<file path="config.mk">
export PLATFORM = asap7
export DESIGN_NAME = stage_if_flat
export DESIGN_NICKNAME = d
export VERILOG_FILES = /design/src/rtl/stage_if_if.sv /design/src/rtl/stage_if.sv /design/src/flat_wrapper.sv
export SDC_FILE = /design/constraint.sdc
export NUM_CORES = 1
export LEC_CHECK = 0
export CORE_AREA = 2 2 18.8 19
export CORNER = BC
export DETAILED_ROUTE_END_ITERATION = 16
export DIE_AREA = 0 0 20.8 21
export DONT_BUFFER_PORTS = 1
export PLACE_DENSITY_LB_ADDON = 0.12
export SKIP_CTS_REPAIR_TIMING = 1
export SYNTH_ARGS = -nofsm -noshare
export SYNTH_HDL_FRONTEND = slang
export SYNTH_SLANG_ARGS = --single-unit
</file>
<file path="constraint.sdc">
# times in ps, capacitances in fF
create_clock -name clk -period 290 [get_ports clk]
set_input_delay 58 -clock clk [delete_from_list [all_inputs] [get_ports clk]]
set_output_delay 58 -clock clk [all_outputs]
set_load 2 [all_outputs]
</file>
<file path="src/rtl/stage_if_if.sv">
// Instruction-memory bus between the fetch stage and instruction memory.
//   imem_addr  : word-aligned fetch address (master -> slave)
//   imem_req   : fetch request, address stable until ack (master -> slave)
//   imem_ack   : fetch complete, imem_rdata valid this cycle (slave -> master)
//   imem_rdata : fetched word (slave -> master)
interface stage_if_if;
  logic [31:0] imem_addr;
  logic        imem_req;
  logic        imem_ack;
  logic [31:0] imem_rdata;

  modport master (
    output imem_addr,
    output imem_req,
    input  imem_ack,
    input  imem_rdata
  );

  modport slave (
    input  imem_addr,
    input  imem_req,
    output imem_ack,
    output imem_rdata
  );
endinterface

</file>
<file path="src/rtl/stage_if.sv">
// Instruction-fetch stage. Owns the PC, fetches words over the imem req/ack
// bus and presents {next_pc, instr} to decode through a registered IF->ID
// interstage. Buffers a fetched word across decode stalls and redirects on
// taken branches, draining a fetch that is already in flight.
//   clk              : rising-edge clock
//   rst              : asynchronous active-low reset
//   stall            : decode cannot accept; hold the interstage output
//   branch_taken     : single-cycle redirect request from execute
//   branch_dest      : redirect target, bits[1:0] ignored
//   imem             : instruction-memory bus (master side)
//   interstage_if2id : {next_pc[63:32], instr[31:0]}, registered
//   debug_pc         : current PC
module stage_if #(
  parameter logic [31:0] RESET_PC  = 32'h0000_0000,
  parameter logic [31:0] NOP_INSTR = 32'h0000_0000
) (
  input  logic                clk,
  input  logic                rst,
  input  logic                stall,
  input  logic                branch_taken,
  input  logic [31:0]         branch_dest,
  stage_if_if.master          imem,
  output logic [63:0]         interstage_if2id,
  output logic [31:0]         debug_pc
);

  localparam int unsigned XLEN             = 32;
  localparam int unsigned IF2ID_WIRE_WIDTH = 2 * XLEN;

  typedef enum logic [1:0] {
    ST_FETCH   = 2'd0,
    ST_STALLED = 2'd1,
    ST_DRAIN   = 2'd2
  } state_e;

  state_e                      state_q, state_d;
  logic [XLEN-1:0]             pc_q, pc_d;
  logic                        started_q;
  logic [IF2ID_WIRE_WIDTH-1:0] out_q, out_d;
  logic [XLEN-1:0]             hold_q, hold_d;
  logic [XLEN-1:0]             pending_q, pending_d;
  logic [XLEN-1:0]             pending_old_q, pending_old_d;

  logic                        req_c;
  logic                        ack_c;
  logic [XLEN-1:0]             dest_c;
  logic [XLEN-1:0]             pc_plus4_c;
  logic [IF2ID_WIRE_WIDTH-1:0] bubble_c;

  // State registers.
  always_ff @(posedge clk or negedge rst) begin
    if (!rst) begin
      state_q       <= ST_FETCH;
      pc_q          <= RESET_PC;
      started_q     <= 1'b0;
      out_q         <= {RESET_PC + 32'd4, NOP_INSTR};
      hold_q        <= '0;
      pending_q     <= '0;
      pending_old_q <= '0;
    end else begin
      state_q       <= state_d;
      pc_q          <= pc_d;
      started_q     <= 1'b1;
      out_q         <= out_d;
      hold_q        <= hold_d;
      pending_q     <= pending_d;
      pending_old_q <= pending_old_d;
    end
  end

  // Next-state and datapath. Priority is redirect > ack > stall.
  always_comb begin
    state_d       = state_q;
    pc_d          = pc_q;
    out_d         = out_q;
    hold_d        = hold_q;
    pending_d     = pending_q;
    pending_old_d = pending_old_q;

    req_c      = started_q && (state_q == ST_FETCH || state_q == ST_DRAIN);
    // An ack without a live request (e.g. left over from before reset) is ignored.
    ack_c      = imem.imem_ack && req_c;
    dest_c     = {branch_dest[XLEN-1:2], 2'b00};
    pc_plus4_c = pc_q + 32'd4;
    bubble_c   = {pc_plus4_c, NOP_INSTR};

    unique case (state_q)
      ST_FETCH: begin
        if (branch_taken) begin
          out_d = bubble_c;
          if (ack_c) begin
            pc_d = dest_c;
          end else begin
            // Fetch in flight cannot be aborted: wait for its ack, then redirect.
            pending_d     = dest_c;
            pending_old_d = pc_q;
            state_d       = ST_DRAIN;
          end
        end else if (ack_c) begin
          if (stall) begin
            hold_d  = imem.imem_rdata;
            state_d = ST_STALLED;
          end else begin
            out_d = {pc_plus4_c, imem.imem_rdata};
            pc_d  = pc_plus4_c;
          end
        end else if (!stall) begin
          out_d = bubble_c;
        end
      end

      ST_STALLED: begin
        if (branch_taken) begin
          pc_d    = dest_c;
          out_d   = bubble_c;
          state_d = ST_FETCH;
        end else if (!stall) begin
          out_d   = {pc_plus4_c, hold_q};
          pc_d    = pc_plus4_c;
          state_d = ST_FETCH;
        end
      end

      ST_DRAIN: begin
        out_d = bubble_c;
        // Latest redirect wins, including one coinciding with the draining ack.
        if (branch_taken) begin
          pending_d = dest_c;
        end
        if (ack_c) begin
          pc_d    = branch_taken ? dest_c : pending_q;
          state_d = ST_FETCH;
        end
      end

      default: begin
        state_d = ST_FETCH;
      end
    endcase
  end

  // Bus and observation outputs, decoded directly from registered state.
  assign imem.imem_req    = req_c;
  assign imem.imem_addr   = (state_q == ST_DRAIN) ? pending_old_q : pc_q;
  assign interstage_if2id = out_q;
  assign debug_pc         = pc_q;

endmodule

</file>
<file path="src/flat_wrapper.sv">
// flat-port wrapper written by rule: the top's interface ports become plain ports
module stage_if_flat 
#(
  parameter logic [31:0] RESET_PC  = 32'h0000_0000,
  parameter logic [31:0] NOP_INSTR = 32'h0000_0000
)
  (clk, rst, stall, branch_taken, branch_dest, interstage_if2id, debug_pc, imem_imem_addr, imem_imem_req, imem_imem_ack, imem_imem_rdata);
  stage_if_if imem_i ();
  input  logic clk;
  input  logic rst;
  input  logic stall;
  input  logic branch_taken;
  input  logic [31:0] branch_dest;
  output logic [63:0] interstage_if2id;
  output logic [31:0] debug_pc;
  output wire logic [$bits(imem_i.imem_addr)-1:0] imem_imem_addr;
  output wire logic [$bits(imem_i.imem_req)-1:0] imem_imem_req;
  input wire logic [$bits(imem_i.imem_ack)-1:0] imem_imem_ack;
  input wire logic [$bits(imem_i.imem_rdata)-1:0] imem_imem_rdata;
  assign imem_imem_addr = imem_i.imem_addr;
  assign imem_imem_req = imem_i.imem_req;
  assign imem_i.imem_ack = imem_imem_ack;
  assign imem_i.imem_rdata = imem_imem_rdata;
  stage_if #(.RESET_PC(RESET_PC), .NOP_INSTR(NOP_INSTR)) u_core (.clk(clk), .rst(rst), .stall(stall), .branch_taken(branch_taken), .branch_dest(branch_dest), .imem(imem_i), .interstage_if2id(interstage_if2id), .debug_pc(debug_pc));
endmodule
</file>
==> metrics.md, run 1 <==
| Metric | Value |
|---|---|
| Average vias per placed instance | `7.475` |
| Data arrival time of the critical path | `240 ps` |
| GRT M2 Usage | `21.04%` |
| Die span in x | `20.80 um` |
| Clock transition at the registers of the reported paths | `14 ps` |
| Placeable core region | `280.2 um^2` |
| Setup slack of the worst register-to-register path | `33 ps` |
| Vert. Die Dim | `21 um` |
| Largest net degree at the start of global routing | `196` |
| Worst-case reg-to-reg path depth | `5` |
| Area of the mapped netlist | `152.3 um^2` |
| Crit-path slowest cell | `DFFASRHQNx1_ASAP7_75t_R` |
| Vias | `10630` |
| Busiest layer in global routing | `M2` |
| Crit Reg-Reg Startpoint | `u_core.debug_pc[7]$_DFFE_PN0P_` |
| Buffers on Ports | `0` |
| Transition time at the pin with the least slew margin | `280.2 ps` |
| Final Hold Fails | `1` |
| Layout-stage area growth over the synthesis result | `13.64%` |
| Total power of the final layout | `3752 uW` |
| Worst hold slack | `-0.7254 ps` |
| Cell Pwr Density | `21670 mW/mm^2` |
| Maximum capacitance violations | `0` |
| Clk sinks | `195` |
| Buffers and inverters on the worst path | `2` |
| Wirelength, routed | `3.493 mm` |
| Seq cells post-synth | `195` |
| Starting Density | `54.37%` |
| Global-route M3 utilization | `15.99%` |
| First-pass iteration count of the detailed router | `5` |
| Kind of start point of the critical path | `register` |
| Setup-violating endpoint count in the final report | `5` |
| Post-Place Setup Slack | `34.34 ps` |
| Placed wire-length estimate | `2.404 mm` |
| Worst setup path category | `reg2out` |
| Longest Clk Path Bufs | `2` |
| Weighted congestion at the end of routability-driven global placement | `0.5586` |
| Nets | `1354` |
| Total Die Area | `436.8 um^2` |
| Mean routed wirelength per cell | `2.456 um` |
| Insertion delay to the later sink of the worst-skew pair | `65 ps` |
| Post-layout minimum cycle time | `297.6 ps` |
| Number of fillers in the final layout | `1547` |
| Share of the cycle needed by the critical path after routing | `102.6%` |
| Via count of the first global-routing pass | `8705` |
| CTS tree | `built` |
| CTS H-Tree Depth | `4` |
| Sequential element share of the synthesized area | `48.52%` |
| Total congestion overflow after global routing | `0` |
| Count of unique library cells instantiated by Yosys | `39` |
| Final cell area excluding filler cells | `173.1 um^2` |
| Crit Path Max Fanout | `44` |
| First-pass GRT wire length | `5.042 mm` |
| Row cnt | `62` |
| Synthesized area per cell | `0.1448 um^2` |
| Critical register-to-register path endpoint | `u_core.debug_pc[27]$_DFFE_PN0P_` |
| Placed Area | `161.2 um^2` |
| Required time worst endpoint | `232 ps` |
| Status | `complete, but fails checks` |
| Number of routed nets with antenna violations | `0` |
| CP endpoint kind | `output pin` |
| Combined area of the multi-input logic cells | `65.95 um^2` |
| Count of routing violations after the opening detailed-route iteration | `285` |
| Highest cell delay on the worst timing path | `46 ps` |
| Antenna cell count | `0` |
| Violated checks | `negative hold slack, negative setup slack` |
| Sequence of cells on the critical path | `BUFx6f -> AND2x4 -> BUFx16f -> NAND2x1 -> OA21x2` |
| Cell family with the largest share of critical-path delay | `flip-flops` |
| CTS buffer count | `17` |
| M4 usage | `4.213%` |
| Max IR drop VDD | `6.495 mV` |
| Layout cell share with drive strength beyond 1 | `25.58%` |
| Register area | `73.92 um^2` |
| I/O pin count | `198` |
| Pins Over Slew Limit | `0` |
| Worst-case clock skew | `4.736 ps` |
| Cell leakage power | `0.08081 uW` |
| Fmax | `3360 MHz` |
| Instance count of the mapped netlist | `1052` |
| Rel. slew slack | `12.43%` |
| Min-delay worst type | `in2async` |
| Final worst setup slack | `-7.621 ps` |
| DRC errors left | `0` |
| Total global-route track usage | `9.114%` |
| Count of warnings emitted by yosys | `1` |
| Core Util, Final | `61.78%` |
| CTS Root Cell | `BUFx4_ASAP7_75t_R` |
## worst register-to-register path: cells and delay by family (launching register included)
family	cells	stage delay (ps)
compound gates	2	42
simple gates	3	142
flops	1	59
## synthesized netlist by cell type
| cell type | number | area share, % |
|---|---|---|
| DFFASRHQNx1_ASAP7_75t_R | 195 | 49 |
| INVx1_ASAP7_75t_R | 153 | 4.4 |
| OA21x2_ASAP7_75t_R | 116 | 7.8 |
| NAND2x1_ASAP7_75t_R | 110 | 6.3 |
| AO21x1_ASAP7_75t_R | 76 | 4.4 |
| BUFx2_ASAP7_75t_R | 73 | 3.5 |
| NOR2x1_ASAP7_75t_R | 55 | 3.2 |
| OAI22x1_ASAP7_75t_R | 37 | 3.5 |
| AOI22x1_ASAP7_75t_R | 36 | 3.4 |
| AND2x2_ASAP7_75t_R | 32 | 1.8 |
| AND3x1_ASAP7_75t_R | 23 | 1.3 |
| OR3x1_ASAP7_75t_R | 22 | 1.3 |
| OR4x1_ASAP7_75t_R | 15 | 1.0 |
| OAI21x1_ASAP7_75t_R | 12 | 0.92 |
| AO221x1_ASAP7_75t_R | 11 | 1.1 |
| AOI21x1_ASAP7_75t_R | 10 | 0.77 |
| OA211x2_ASAP7_75t_R | 10 | 0.77 |
| OR2x2_ASAP7_75t_R | 8 | 0.46 |
| XNOR2x2_ASAP7_75t_R | 8 | 0.84 |
| AO22x1_ASAP7_75t_R | 7 | 0.60 |
| AO222x2_ASAP7_75t_R | 5 | 0.57 |
| AO32x1_ASAP7_75t_R | 4 | 0.31 |
| AOI211x1_ASAP7_75t_R | 4 | 0.46 |
| NOR3x1_ASAP7_75t_R | 4 | 0.42 |
| OA22x2_ASAP7_75t_R | 4 | 0.38 |
| BUFx6f_ASAP7_75t_R | 3 | 0.29 |
| OR5x1_ASAP7_75t_R | 3 | 0.23 |
| BUFx3_ASAP7_75t_R | 2 | 0.11 |
| OR2x4_ASAP7_75t_R | 2 | 0.15 |
| OR3x4_ASAP7_75t_R | 2 | 0.17 |
| OR4x2_ASAP7_75t_R | 2 | 0.15 |
| AND4x1_ASAP7_75t_R | 1 | 0.067 |
| AO22x2_ASAP7_75t_R | 1 | 0.096 |
| AO31x2_ASAP7_75t_R | 1 | 0.15 |
| AOI221x1_ASAP7_75t_R | 1 | 0.13 |
| BUFx12f_ASAP7_75t_R | 1 | 0.17 |
| OA31x2_ASAP7_75t_R | 1 | 0.14 |
| TIEHIx1_ASAP7_75t_R | 1 | 0.029 |
| XNOR2x1_ASAP7_75t_R | 1 | 0.11 |
## power breakdown
group          internal (uW)  switching [uW]
Sequential              1310             260
Clock                    395             407
Combinational            632             752
## cell families after synthesis
| family | after synthesis | share of synthesized area [%] |
|---|---|---|
| compound gates | 336 | 25.48 |
| flops | 195 | 48.52 |
| buf+inv | 232 | 8.460 |
| other cells | 1 | 0.02871 |
| xor+xnor | 9 | 0.9570 |
| simple gates | 279 | 16.56 |
## sequential cells by signal, summed over array words and instances (netlist names)
signal / flops
u_core.debug_pc: 32
u_core.hold_q: 32
u_core.interstage_if2id: 64
u_core.pending_old_q: 32
u_core.pending_q: 32
u_core.started_q: 1
u_core.state_q: 2
## area by class of cell
type,count,area share [%]
inverters,153,3.874
multi-input cells,624,38.09
clock buffers,21,2.232
tie cells,196,4.952
well taps,124,2.089
clock inverters,11,1.019
flip-flops and latches,195,42.70
repair buffers,98,5.045
## worst max path at each step
stage	startpoint	end	slack, ps	cells after the start
5_1_grt	u_core.state_q[0]$_DFFE_PN0P_	imem_imem_addr[25]	-8	5
6_report	u_core.state_q[0]$_DFFE_PN0P_	imem_imem_addr[26]	-8	5
3_5_place_dp	u_core.state_q[1]$_DFFE_PN0P_	imem_imem_addr[18]	34	5
2_1_floorplan	u_core.state_q[1]$_DFFE_PN0P_	imem_imem_addr[10]	41	7
4_1_cts	u_core.state_q[1]$_DFFE_PN0P_	imem_imem_addr[18]	-35	5
3_3_place_gp	u_core.state_q[1]$_DFFE_PN0P_	imem_imem_addr[15]	37	5
## metrics by stage
step           hold WS [ps]  std cells  setup TNS, ps
2_1_floorplan         32.21       1247              0
3_3_place_gp          38.15       1319              0
3_5_place_dp          38.31       1319              0
4_1_cts              -20.99       1351         -852.0
5_1_grt              0.9665       1422         -31.75
6_report            -0.7254       1422         -28.64
## cell usage in the layout, fill, tap and decap left out, drive strengths merged, types with 11 or more instances in the layout
cell type | Yosys | routed
AO221 | 11 | 11
AND2 | 32 | 32
AO21 | 76 | 76
TIEHI | 1 | 196
NOR2 | 55 | 55
INV | 153 | 161
AOI22 | 36 | 36
OA21 | 116 | 116
OR3 | 24 | 24
OAI22 | 37 | 37
AND3 | 23 | 23
BUF | 79 | 119
DFFASRHQN | 195 | 195
NAND2 | 110 | 110
OR4 | 17 | 17
OAI21 | 12 | 12
## metal layers
metal	share of wire (%)	routed length [um]	up-vias
M7	0	0	-
M6	0	0	0
M5	4.9	170	6
M4	12	432	152
M3	46	1620	770
M2	36	1269	5919
M1	-	-	3783
Note: power is estimated with default switching activity, not from simulation.
==> inputs of run 2 (changes only) <==
- CELL_PAD_IN_SITES_DETAIL_PLACEMENT: unset -> 1
- CELL_PAD_IN_SITES_GLOBAL_PLACEMENT: unset -> 2
- CORE_AREA: 2 2 18.8 19 -> 2 2 21 21.2
- DIE_AREA: 0 0 20.8 21 -> 0 0 23 23.2
==> metrics.md, run 2 (synthesis results as in run 1) <==
| Metric | Value |
|---|---|
| Required time worst endpoint | `232 ps (about the same)` |
| Rel. slew slack | `22.93% (was 12.43%)` |
| Average vias per placed instance | `7.446 (was 7.475)` |
| Maximum capacitance violations | `0 (unchanged)` |
| Total global-route track usage | `8.556% (was 9.114%)` |
| Share of the cycle needed by the critical path after routing | `97.62% (was 102.6%)` |
| Highest cell delay on the worst timing path | `46 ps (about the same)` |
| Cell leakage power | `0.08001 uW (was 0.08081 uW)` |
| Min-delay worst type | `in2async (unchanged)` |
| Nets | `1357 (was 1354)` |
| CTS Root Cell | `BUFx4_ASAP7_75t_R (unchanged)` |
| Placed Cells | `1342 (was 1319)` |
| Internal power consumption | `2386 uW (was 2332 uW)` |
| I/O pin count | `198 (unchanged)` |
| Worst hold slack | `3.022 ps (was -0.7254 ps)` |
| Worst-case clock skew | `5.505 ps (was 4.736 ps)` |
| Setup-violating endpoint count in the final report | `0 (was 5)` |
| Layout-stage area growth over the synthesis result | `13.22% (was 13.64%)` |
| Final Hold Fails | `0 (was 1)` |
| Net Sw Frac | `36.75% (was 37.83%)` |
| Combinational power share | `36.7% (was 36.9%)` |
| Data arrival time of the critical path | `225 ps (was 240 ps)` |
| Longest Clk Path Bufs | `2 (unchanged)` |
| Top library cells by usage in the layout, fill and taps aside | `196 x TIEHIx1_ASAP7_75t_R, 195 x DFFASRHQNx1_ASAP7_75t_R, 152 x INVx1_ASAP7_75t_R (unchanged)` |
| Clock transition at the registers of the reported paths | `15 ps (was 14 ps)` |
| Antenna cell count | `0 (unchanged)` |
| Buffers on Ports | `0 (unchanged)` |
| Sequential group share of total power | `41.4% (was 41.7%)` |
| Number of fillers in the final layout | `2399 (was 1547)` |
| Placed wire-length estimate | `2.744 mm (was 2.404 mm)` |
| Crit Path Max Fanout | `26 (was 44)` |
| Placeable core region | `357.2 um^2 (was 280.2 um^2)` |
| Number of routed nets with antenna violations | `0 (unchanged)` |
| Pins Over Slew Limit | `0 (unchanged)` |
| Most common cell after layout, fill and taps aside | `TIEHIx1_ASAP7_75t_R (unchanged)` |
| Status | `complete, no violations (was complete, but fails checks)` |
| First-pass GRT wire length | `5.719 mm (was 5.042 mm)` |
| Crit-path slowest cell | `DFFASRHQNx1_ASAP7_75t_R (unchanged)` |
| Largest net degree at the start of global routing | `196 (unchanged)` |
| Mean routed wirelength per cell | `2.776 um (was 2.456 um)` |
| Cell Pwr Density | `21870 mW/mm^2 (was 21670 mW/mm^2)` |
| Clock power share | `21.9% (was 21.4%)` |
| Die span in x | `23 um (was 20.80 um)` |
| Sequence of cells on the critical path | `INVx2 -> AND2x6 -> BUFx6f -> NAND2x1 -> OA21x2 (was BUFx6f -> AND2x4 -> BUFx16f -> NAND2x1 -> OA21x2)` |
| CTS buffer count | `17 (unchanged)` |
| Vert. Die Dim | `23.20 um (was 21 um)` |
| Insertion delay to the later sink of the worst-skew pair | `65 ps (about the same)` |
| Kind of start point of the critical path | `register (unchanged)` |
| Layout cell share with drive strength beyond 1 | `25.31% (was 25.58%)` |
| Post-layout minimum cycle time | `283.1 ps (was 297.6 ps)` |
| DRC errors left | `0 (unchanged)` |
| Clk sinks | `195 (unchanged)` |
| Total Die Area | `533.6 um^2 (was 436.8 um^2)` |
| Starting Density | `42.65% (was 54.37%)` |
| Unrepaired setup endpoints after global routing | `no` |
| Transition time at the pin with the least slew margin | `246.6 ps (was 280.2 ps)` |
| Fmax | `3532 MHz (was 3360 MHz)` |
| Wirelength, routed | `3.998 mm (was 3.493 mm)` |
| Sw Pwr | `1386 uW (was 1419 uW)` |
| CTS H-Tree Depth | `4 (unchanged)` |
| CP endpoint kind | `output pin (unchanged)` |
| Worst-case reg-to-reg path depth | `6 (was 5)` |
| First-pass iteration count of the detailed router | `4 (was 5)` |
| Via count of the first global-routing pass | `9372 (was 8705)` |
| Total congestion overflow after global routing | `0 (unchanged)` |
| Vias | `10720 (was 10630)` |
| Max IR drop VDD | `5.991 mV (was 6.495 mV)` |
| Row cnt | `70 (was 62)` |
| Count of non-filler cells in the finished layout | `1440 (was 1422)` |
| Worst setup path category | `reg2out (unchanged)` |
| Count of routing violations after the opening detailed-route iteration | `291 (was 285)` |
| Number of flip-flops in the largest register | `64 (unchanged)` |
| CTS tree | `built (unchanged)` |
| Weighted congestion at the end of routability-driven global placement | `0.5514 (was 0.5586)` |
==> run 2: cell count changes in the layout (fill, tap and decap cells not counted) <==
| cell | change |
|---|---|
| BUFx12_ASAP7_75t_R | +3 |
| CKINVDCx6p67_ASAP7_75t_R | -2 |
| INVx5_ASAP7_75t_R | -4 |
| BUFx24_ASAP7_75t_R | -1 |
| AND2x4_ASAP7_75t_R | -1 |
| BUFx16f_ASAP7_75t_R | -1 |
| NAND2x1_ASAP7_75t_R | +5 |
| CKINVDCx5p33_ASAP7_75t_R | -1 |
| INVx4_ASAP7_75t_R | +2 |
| AND2x6_ASAP7_75t_R | +1 |
| BUFx6f_ASAP7_75t_R | -1 |
| BUFx3_ASAP7_75t_R | +7 |
| NAND2x2_ASAP7_75t_R | -5 |
==> run 2: critical path, delay by kind of cell, from the launching register on <==
family / cells / cell delay (ps)
flops: 1 / 46
simple gates: 2 / 40
buf+inv: 2 / 38
compound gates: 1 / 19
==> run 2: final timing paths <==
check | from | endpoint | slack (ps)
worst max-delay path | u_core.state_q[1]$_DFFE_PN0P_ | imem_imem_addr[27] | 7
worst min-delay path | rst | u_core.debug_pc[3]$_DFFE_PN0P_ | 3
worst max register to register | u_core.debug_pc[3]$_DFFE_PN0P_ | u_core.debug_pc[30]$_DFFE_PN0P_ | 33
worst min register to register | u_core.interstage_if2id[58]$_DFFE_PN0P_ | u_core.interstage_if2id[58]$_DFFE_PN0P_ | 39
max in group asynchronous | rst | u_core.interstage_if2id[22]$_DFFE_PN0P_ | 216
min in group clk | branch_dest[31] | u_core.pending_q[31]$_DFFE_PN0P_ | 5
==> run 2: power groups by stage <==
stage          registers (uW)  logic (uW)  clock network, uW
3_3_place_gp             1580        1350                  0
3_5_place_dp             1580        1360                  0
5_1_grt                  1580        1470                869
4_1_cts                  1560        1360                839
2_1_floorplan            1550        1200                  0
6_report                 1560        1380                828
==> run 2: final cells by class <==
| cell class | count | area [um^2] | area share [%] |
|---|---|---|---|
| Timing Repair Buffer | 101 | 8.369 | 4.852 |
| Tie cell | 196 | 8.573 | 4.970 |
| Tap cell | 140 | 4.082 | 2.367 |
| Clock inverter | 6 | 0.5103 | 0.2959 |
| Inverter | 153 | 6.707 | 3.888 |
| Sequential cell | 195 | 73.92 | 42.86 |
| Clock buffer | 25 | 4.636 | 2.688 |
| Multi-Input combinational cell | 624 | 65.68 | 38.08 |
==> run 2: through the flow <==
stage	total power, uW	setup slack, ps	TNS [ps]	area [um^2]	util (%)
6_report	3772	6.908	0	172.5	48.29
4_1_cts	3763	-30.95	-729.8	167.4	46.86
3_3_place_gp	2926	40.01	0	162.2	45.42
2_1_floorplan	2756	40.56	0	160.9	-
5_1_grt	3915	0.2784	0	172.5	48.29
3_5_place_dp	2939	38.94	0	162.2	45.42
==> run 2: metal layers <==
metal / global-route usage (%) / part of all wire, % / vias to the layer above / wire (um)
M6: 0 / 0 / 0 / 0
M7: 0 / 0 / - / 0
M3: 15.57 / 46 / 553 / 1850
M4: 4.198 / 9.5 / 137 / 378
M5: 3.549 / 4.9 / 0 / 194
M1: - / - / 3788 / -
M2: 19.03 / 39 / 6244 / 1575
==> inputs of run 3 (changes only) <==
- BUFFER_PORTS_ARGS: unset -> -buffer_cell BUFx2_ASAP7_75t_R
- CORE_AREA: 2 2 21 21.2 -> 2 2 22.2 22.4
- DIE_AREA: 0 0 23 23.2 -> 0 0 24.2 24.4
- DONT_BUFFER_PORTS: 1 -> unset
==> metrics.md, run 3 (synthesis results as in run 1) <==
| Metric | Value |
|---|---|
| Status | `complete, no violations (unchanged)` |
| Worst setup path end | `imem_imem_addr[6] (was imem_imem_addr[27])` |
| Placeable core region | `402.4 um^2 (was 357.2 um^2)` |
| Rel. slew slack | `61.92% (was 22.93%)` |
| Clock transition at the registers of the reported paths | `14 ps (was 15 ps)` |
| Placed wire-length estimate | `2.988 mm (was 2.744 mm)` |
| Starting Density | `37.86% (was 42.65%)` |
| Most common cell after layout, fill and taps aside | `TIEHIx1_ASAP7_75t_R (unchanged)` |
| Required time worst endpoint | `232 ps (about the same)` |
| Total Die Area | `590.5 um^2 (was 533.6 um^2)` |
| Transition time at the pin with the least slew margin | `121.9 ps (was 246.6 ps)` |
| Internal power consumption | `2611 uW (was 2386 uW)` |
| Placed Area | `178.1 um^2 (was 162.2 um^2)` |
| Wirelength, routed | `4.066 mm (was 3.998 mm)` |
| Layout cell share with drive strength beyond 1 | `32.71% (was 25.31%)` |
| Worst setup path startpoint | `u_core.state_q[1]$_DFFE_PN0P_ (unchanged)` |
| Total congestion overflow after global routing | `0 (unchanged)` |
| Crit Path Max Fanout | `31 (was 26)` |
| Weighted congestion at the end of routability-driven global placement | `0.5536 (was 0.5514)` |
| Setup slack of the worst register-to-register path | `26 ps (was 33 ps)` |
| Total global-route track usage | `8.197% (was 8.556%)` |
| Kind of start point of the critical path | `register (unchanged)` |
| CP endpoint kind | `output pin (unchanged)` |
| Worst-case reg-to-reg path depth | `7 (was 6)` |
| Max IR drop VDD | `5.442 mV (was 5.991 mV)` |
| I/O pin count | `198 (unchanged)` |
| Clock power share | `21.4% (was 21.9%)` |
| Cell Pwr Density | `22060 mW/mm^2 (was 21870 mW/mm^2)` |
| Cell leakage power | `0.08871 uW (was 0.08001 uW)` |
| Clk sinks | `195 (unchanged)` |
| CTS buffer count | `17 (unchanged)` |
| Number of routed nets with antenna violations | `0 (unchanged)` |
| First-pass GRT wire length | `6.069 mm (was 5.719 mm)` |
| CTS Root Cell | `BUFx4_ASAP7_75t_R (unchanged)` |
| Count of routing violations after the opening detailed-route iteration | `221 (was 291)` |
| Share of the cycle needed by the critical path after routing | `96.03% (was 97.62%)` |
| Antenna cell count | `0 (unchanged)` |
| Average vias per placed instance | `7.014 (was 7.446)` |
| Combined area of the multi-input logic cells | `65.68 um^2 (unchanged)` |
| Min-delay worst type | `in2reg (was in2async)` |
| Largest net degree at the start of global routing | `49 (was 196)` |
| Data arrival time of the critical path | `220 ps (was 225 ps)` |
| Post-layout minimum cycle time | `278.5 ps (was 283.1 ps)` |
| Final cell area excluding filler cells | `184.5 um^2 (was 172.5 um^2)` |
| M4 routed wirelength | `338 um (was 378 um)` |
| Longest Clk Path Bufs | `2 (unchanged)` |
| First-pass iteration count of the detailed router | `4 (unchanged)` |
| Combinational power share | `40.1% (was 36.7%)` |
| Top library cells by usage in the layout, fill and taps aside | `196 x TIEHIx1_ASAP7_75t_R, 195 x BUFx2_ASAP7_75t_R, 195 x DFFASRHQNx1_ASAP7_75t_R (was 196 x TIEHIx1_ASAP7_75t_R, 195 x DFFASRHQNx1_ASAP7_75t_R, 152 x INVx1_ASAP7_75t_R)` |
| DRC errors left | `0 (unchanged)` |
| Setup-violating endpoint count in the final report | `0 (unchanged)` |
| Buffers on Ports | `195 (was 0)` |
| Wire length on M2 | `1.668 mm (was 1.575 mm)` |
| Mean routed wirelength per cell | `2.556 um (was 2.776 um)` |
| Total power of the final layout | `4069 uW (was 3772 uW)` |
| Register area | `73.92 um^2 (unchanged)` |
| Placed Cells | `1554 (was 1342)` |
| Final worst setup slack | `11.53 ps (was 6.908 ps)` |
| Number of fillers in the final layout | `2651 (was 2399)` |
| Pins Over Slew Limit | `0 (unchanged)` |
| M3 wire len | `1.840 mm (was 1.850 mm)` |
| Count of non-filler cells in the finished layout | `1591 (was 1440)` |
| CTS H-Tree Depth | `4 (unchanged)` |
| Via count of the first global-routing pass | `10240 (was 9372)` |
| Vias | `11160 (was 10720)` |
| Critical hold path startpoint | `imem_imem_rdata[30]` |
| Final Hold Fails | `0 (unchanged)` |
| CTS tree | `built (unchanged)` |
| Maximum capacitance violations | `0 (unchanged)` |
| Number of flip-flops in the largest register | `64 (unchanged)` |
| Die span in x | `24.20 um (was 23 um)` |
| Critical register-to-register path endpoint | `u_core.debug_pc[26]$_DFFE_PN0P_ (was u_core.debug_pc[30]$_DFFE_PN0P_)` |
| Net Sw Frac | `35.82% (was 36.75%)` |
| Sequential group share of total power | `38.4% (was 41.4%)` |
| Vert. Die Dim | `24.40 um (was 23.20 um)` |
| Unrepaired setup endpoints after global routing | `no (unchanged)` |
| Row cnt | `74 (was 70)` |
| Worst-case clock skew | `4.601 ps (was 5.505 ps)` |
| Worst setup path category | `reg2out (unchanged)` |
| Nets | `1500 (was 1357)` |
| Fmax | `3591 MHz (was 3532 MHz)` |
| Sw Pwr | `1458 uW (was 1386 uW)` |
| Layout-stage area growth over the synthesis result | `21.09% (was 13.22%)` |
| Crit Reg-Reg Startpoint | `u_core.state_q[0]$_DFFE_PN0P_ (was u_core.debug_pc[3]$_DFFE_PN0P_)` |
| Insertion delay to the later sink of the worst-skew pair | `66 ps (was 65 ps)` |
| Post-Place Setup Slack | `26.21 ps (was 38.94 ps)` |
[run 3: critical path, cell delays in order (launching register included)]
cell	delay, ps
DFFASRHQNx1_ASAP7_75t_R	46
INVx2_ASAP7_75t_R	11
AND2x6_ASAP7_75t_R	22
BUFx12f_ASAP7_75t_R	17
NAND2x1_ASAP7_75t_R	13
OA21x2_ASAP7_75t_R	17
BUFx2_ASAP7_75t_R	15
[run 3: power by group through the flow]
stage | clock network (uW) | logic (uW) | registers, uW
final | 873 | 1630 | 1560
after floorplan | 0 | 1200 | 1550
after global placement | 0 | 1620 | 1580
after CTS | 888 | 1640 | 1570
after global routing | 915 | 1730 | 1580
after detailed placement | 0 | 1630 | 1590
[run 3: layout make-up]
class,instances,area share (%)
Clock buffer,26,2.750
Clock inverter,5,0.2292
Inverter,153,3.635
Multi-Input combinational cell,624,35.60
Sequential cell,195,40.07
Tap cell,148,2.339
Tie cell,196,4.647
Timing Repair Buffer,244,10.72
[run 3: worst min path at each step]
stage                                         endpoint  depth (start not counted)
2_1_floorplan  u_core.interstage_if2id[34]$_DFFE_PN1P_                          0
3_3_place_gp            u_core.debug_pc[0]$_DFFE_PN0P_                          1
3_5_place_dp            u_core.debug_pc[0]$_DFFE_PN0P_                          1
4_1_cts        u_core.interstage_if2id[22]$_DFFE_PN0P_                          3
5_1_grt                  u_core.hold_q[24]$_DFFE_PN0P_                          2
6_report                 u_core.hold_q[30]$_DFFE_PN0P_                          2
[run 3: metal layers]
metal  vias up  GRT usage (%)  share of wire (%)
M5           0          3.188                5.4
M4         149          3.136                8.3
M2        6416          18.68                 41
M3         519          15.36                 45
M7           -              0                  0
M6           0              0                  0
M1        4075              -                  -
[run 3: per-stage QoR]
| step | utilization, % | setup TNS (ps) | hold slack [ps] |
|---|---|---|---|
| after CTS | 45.62 | -851.2 | -0.7888 |
| after global routing | 45.84 | 0 | 0.4031 |
| final | 45.84 | 0 | 6.243 |
| after global placement | 44.25 | 0 | 38.09 |
| after floorplan | - | 0 | 32.21 |
| after detailed placement | 44.25 | 0 | 38.44 |
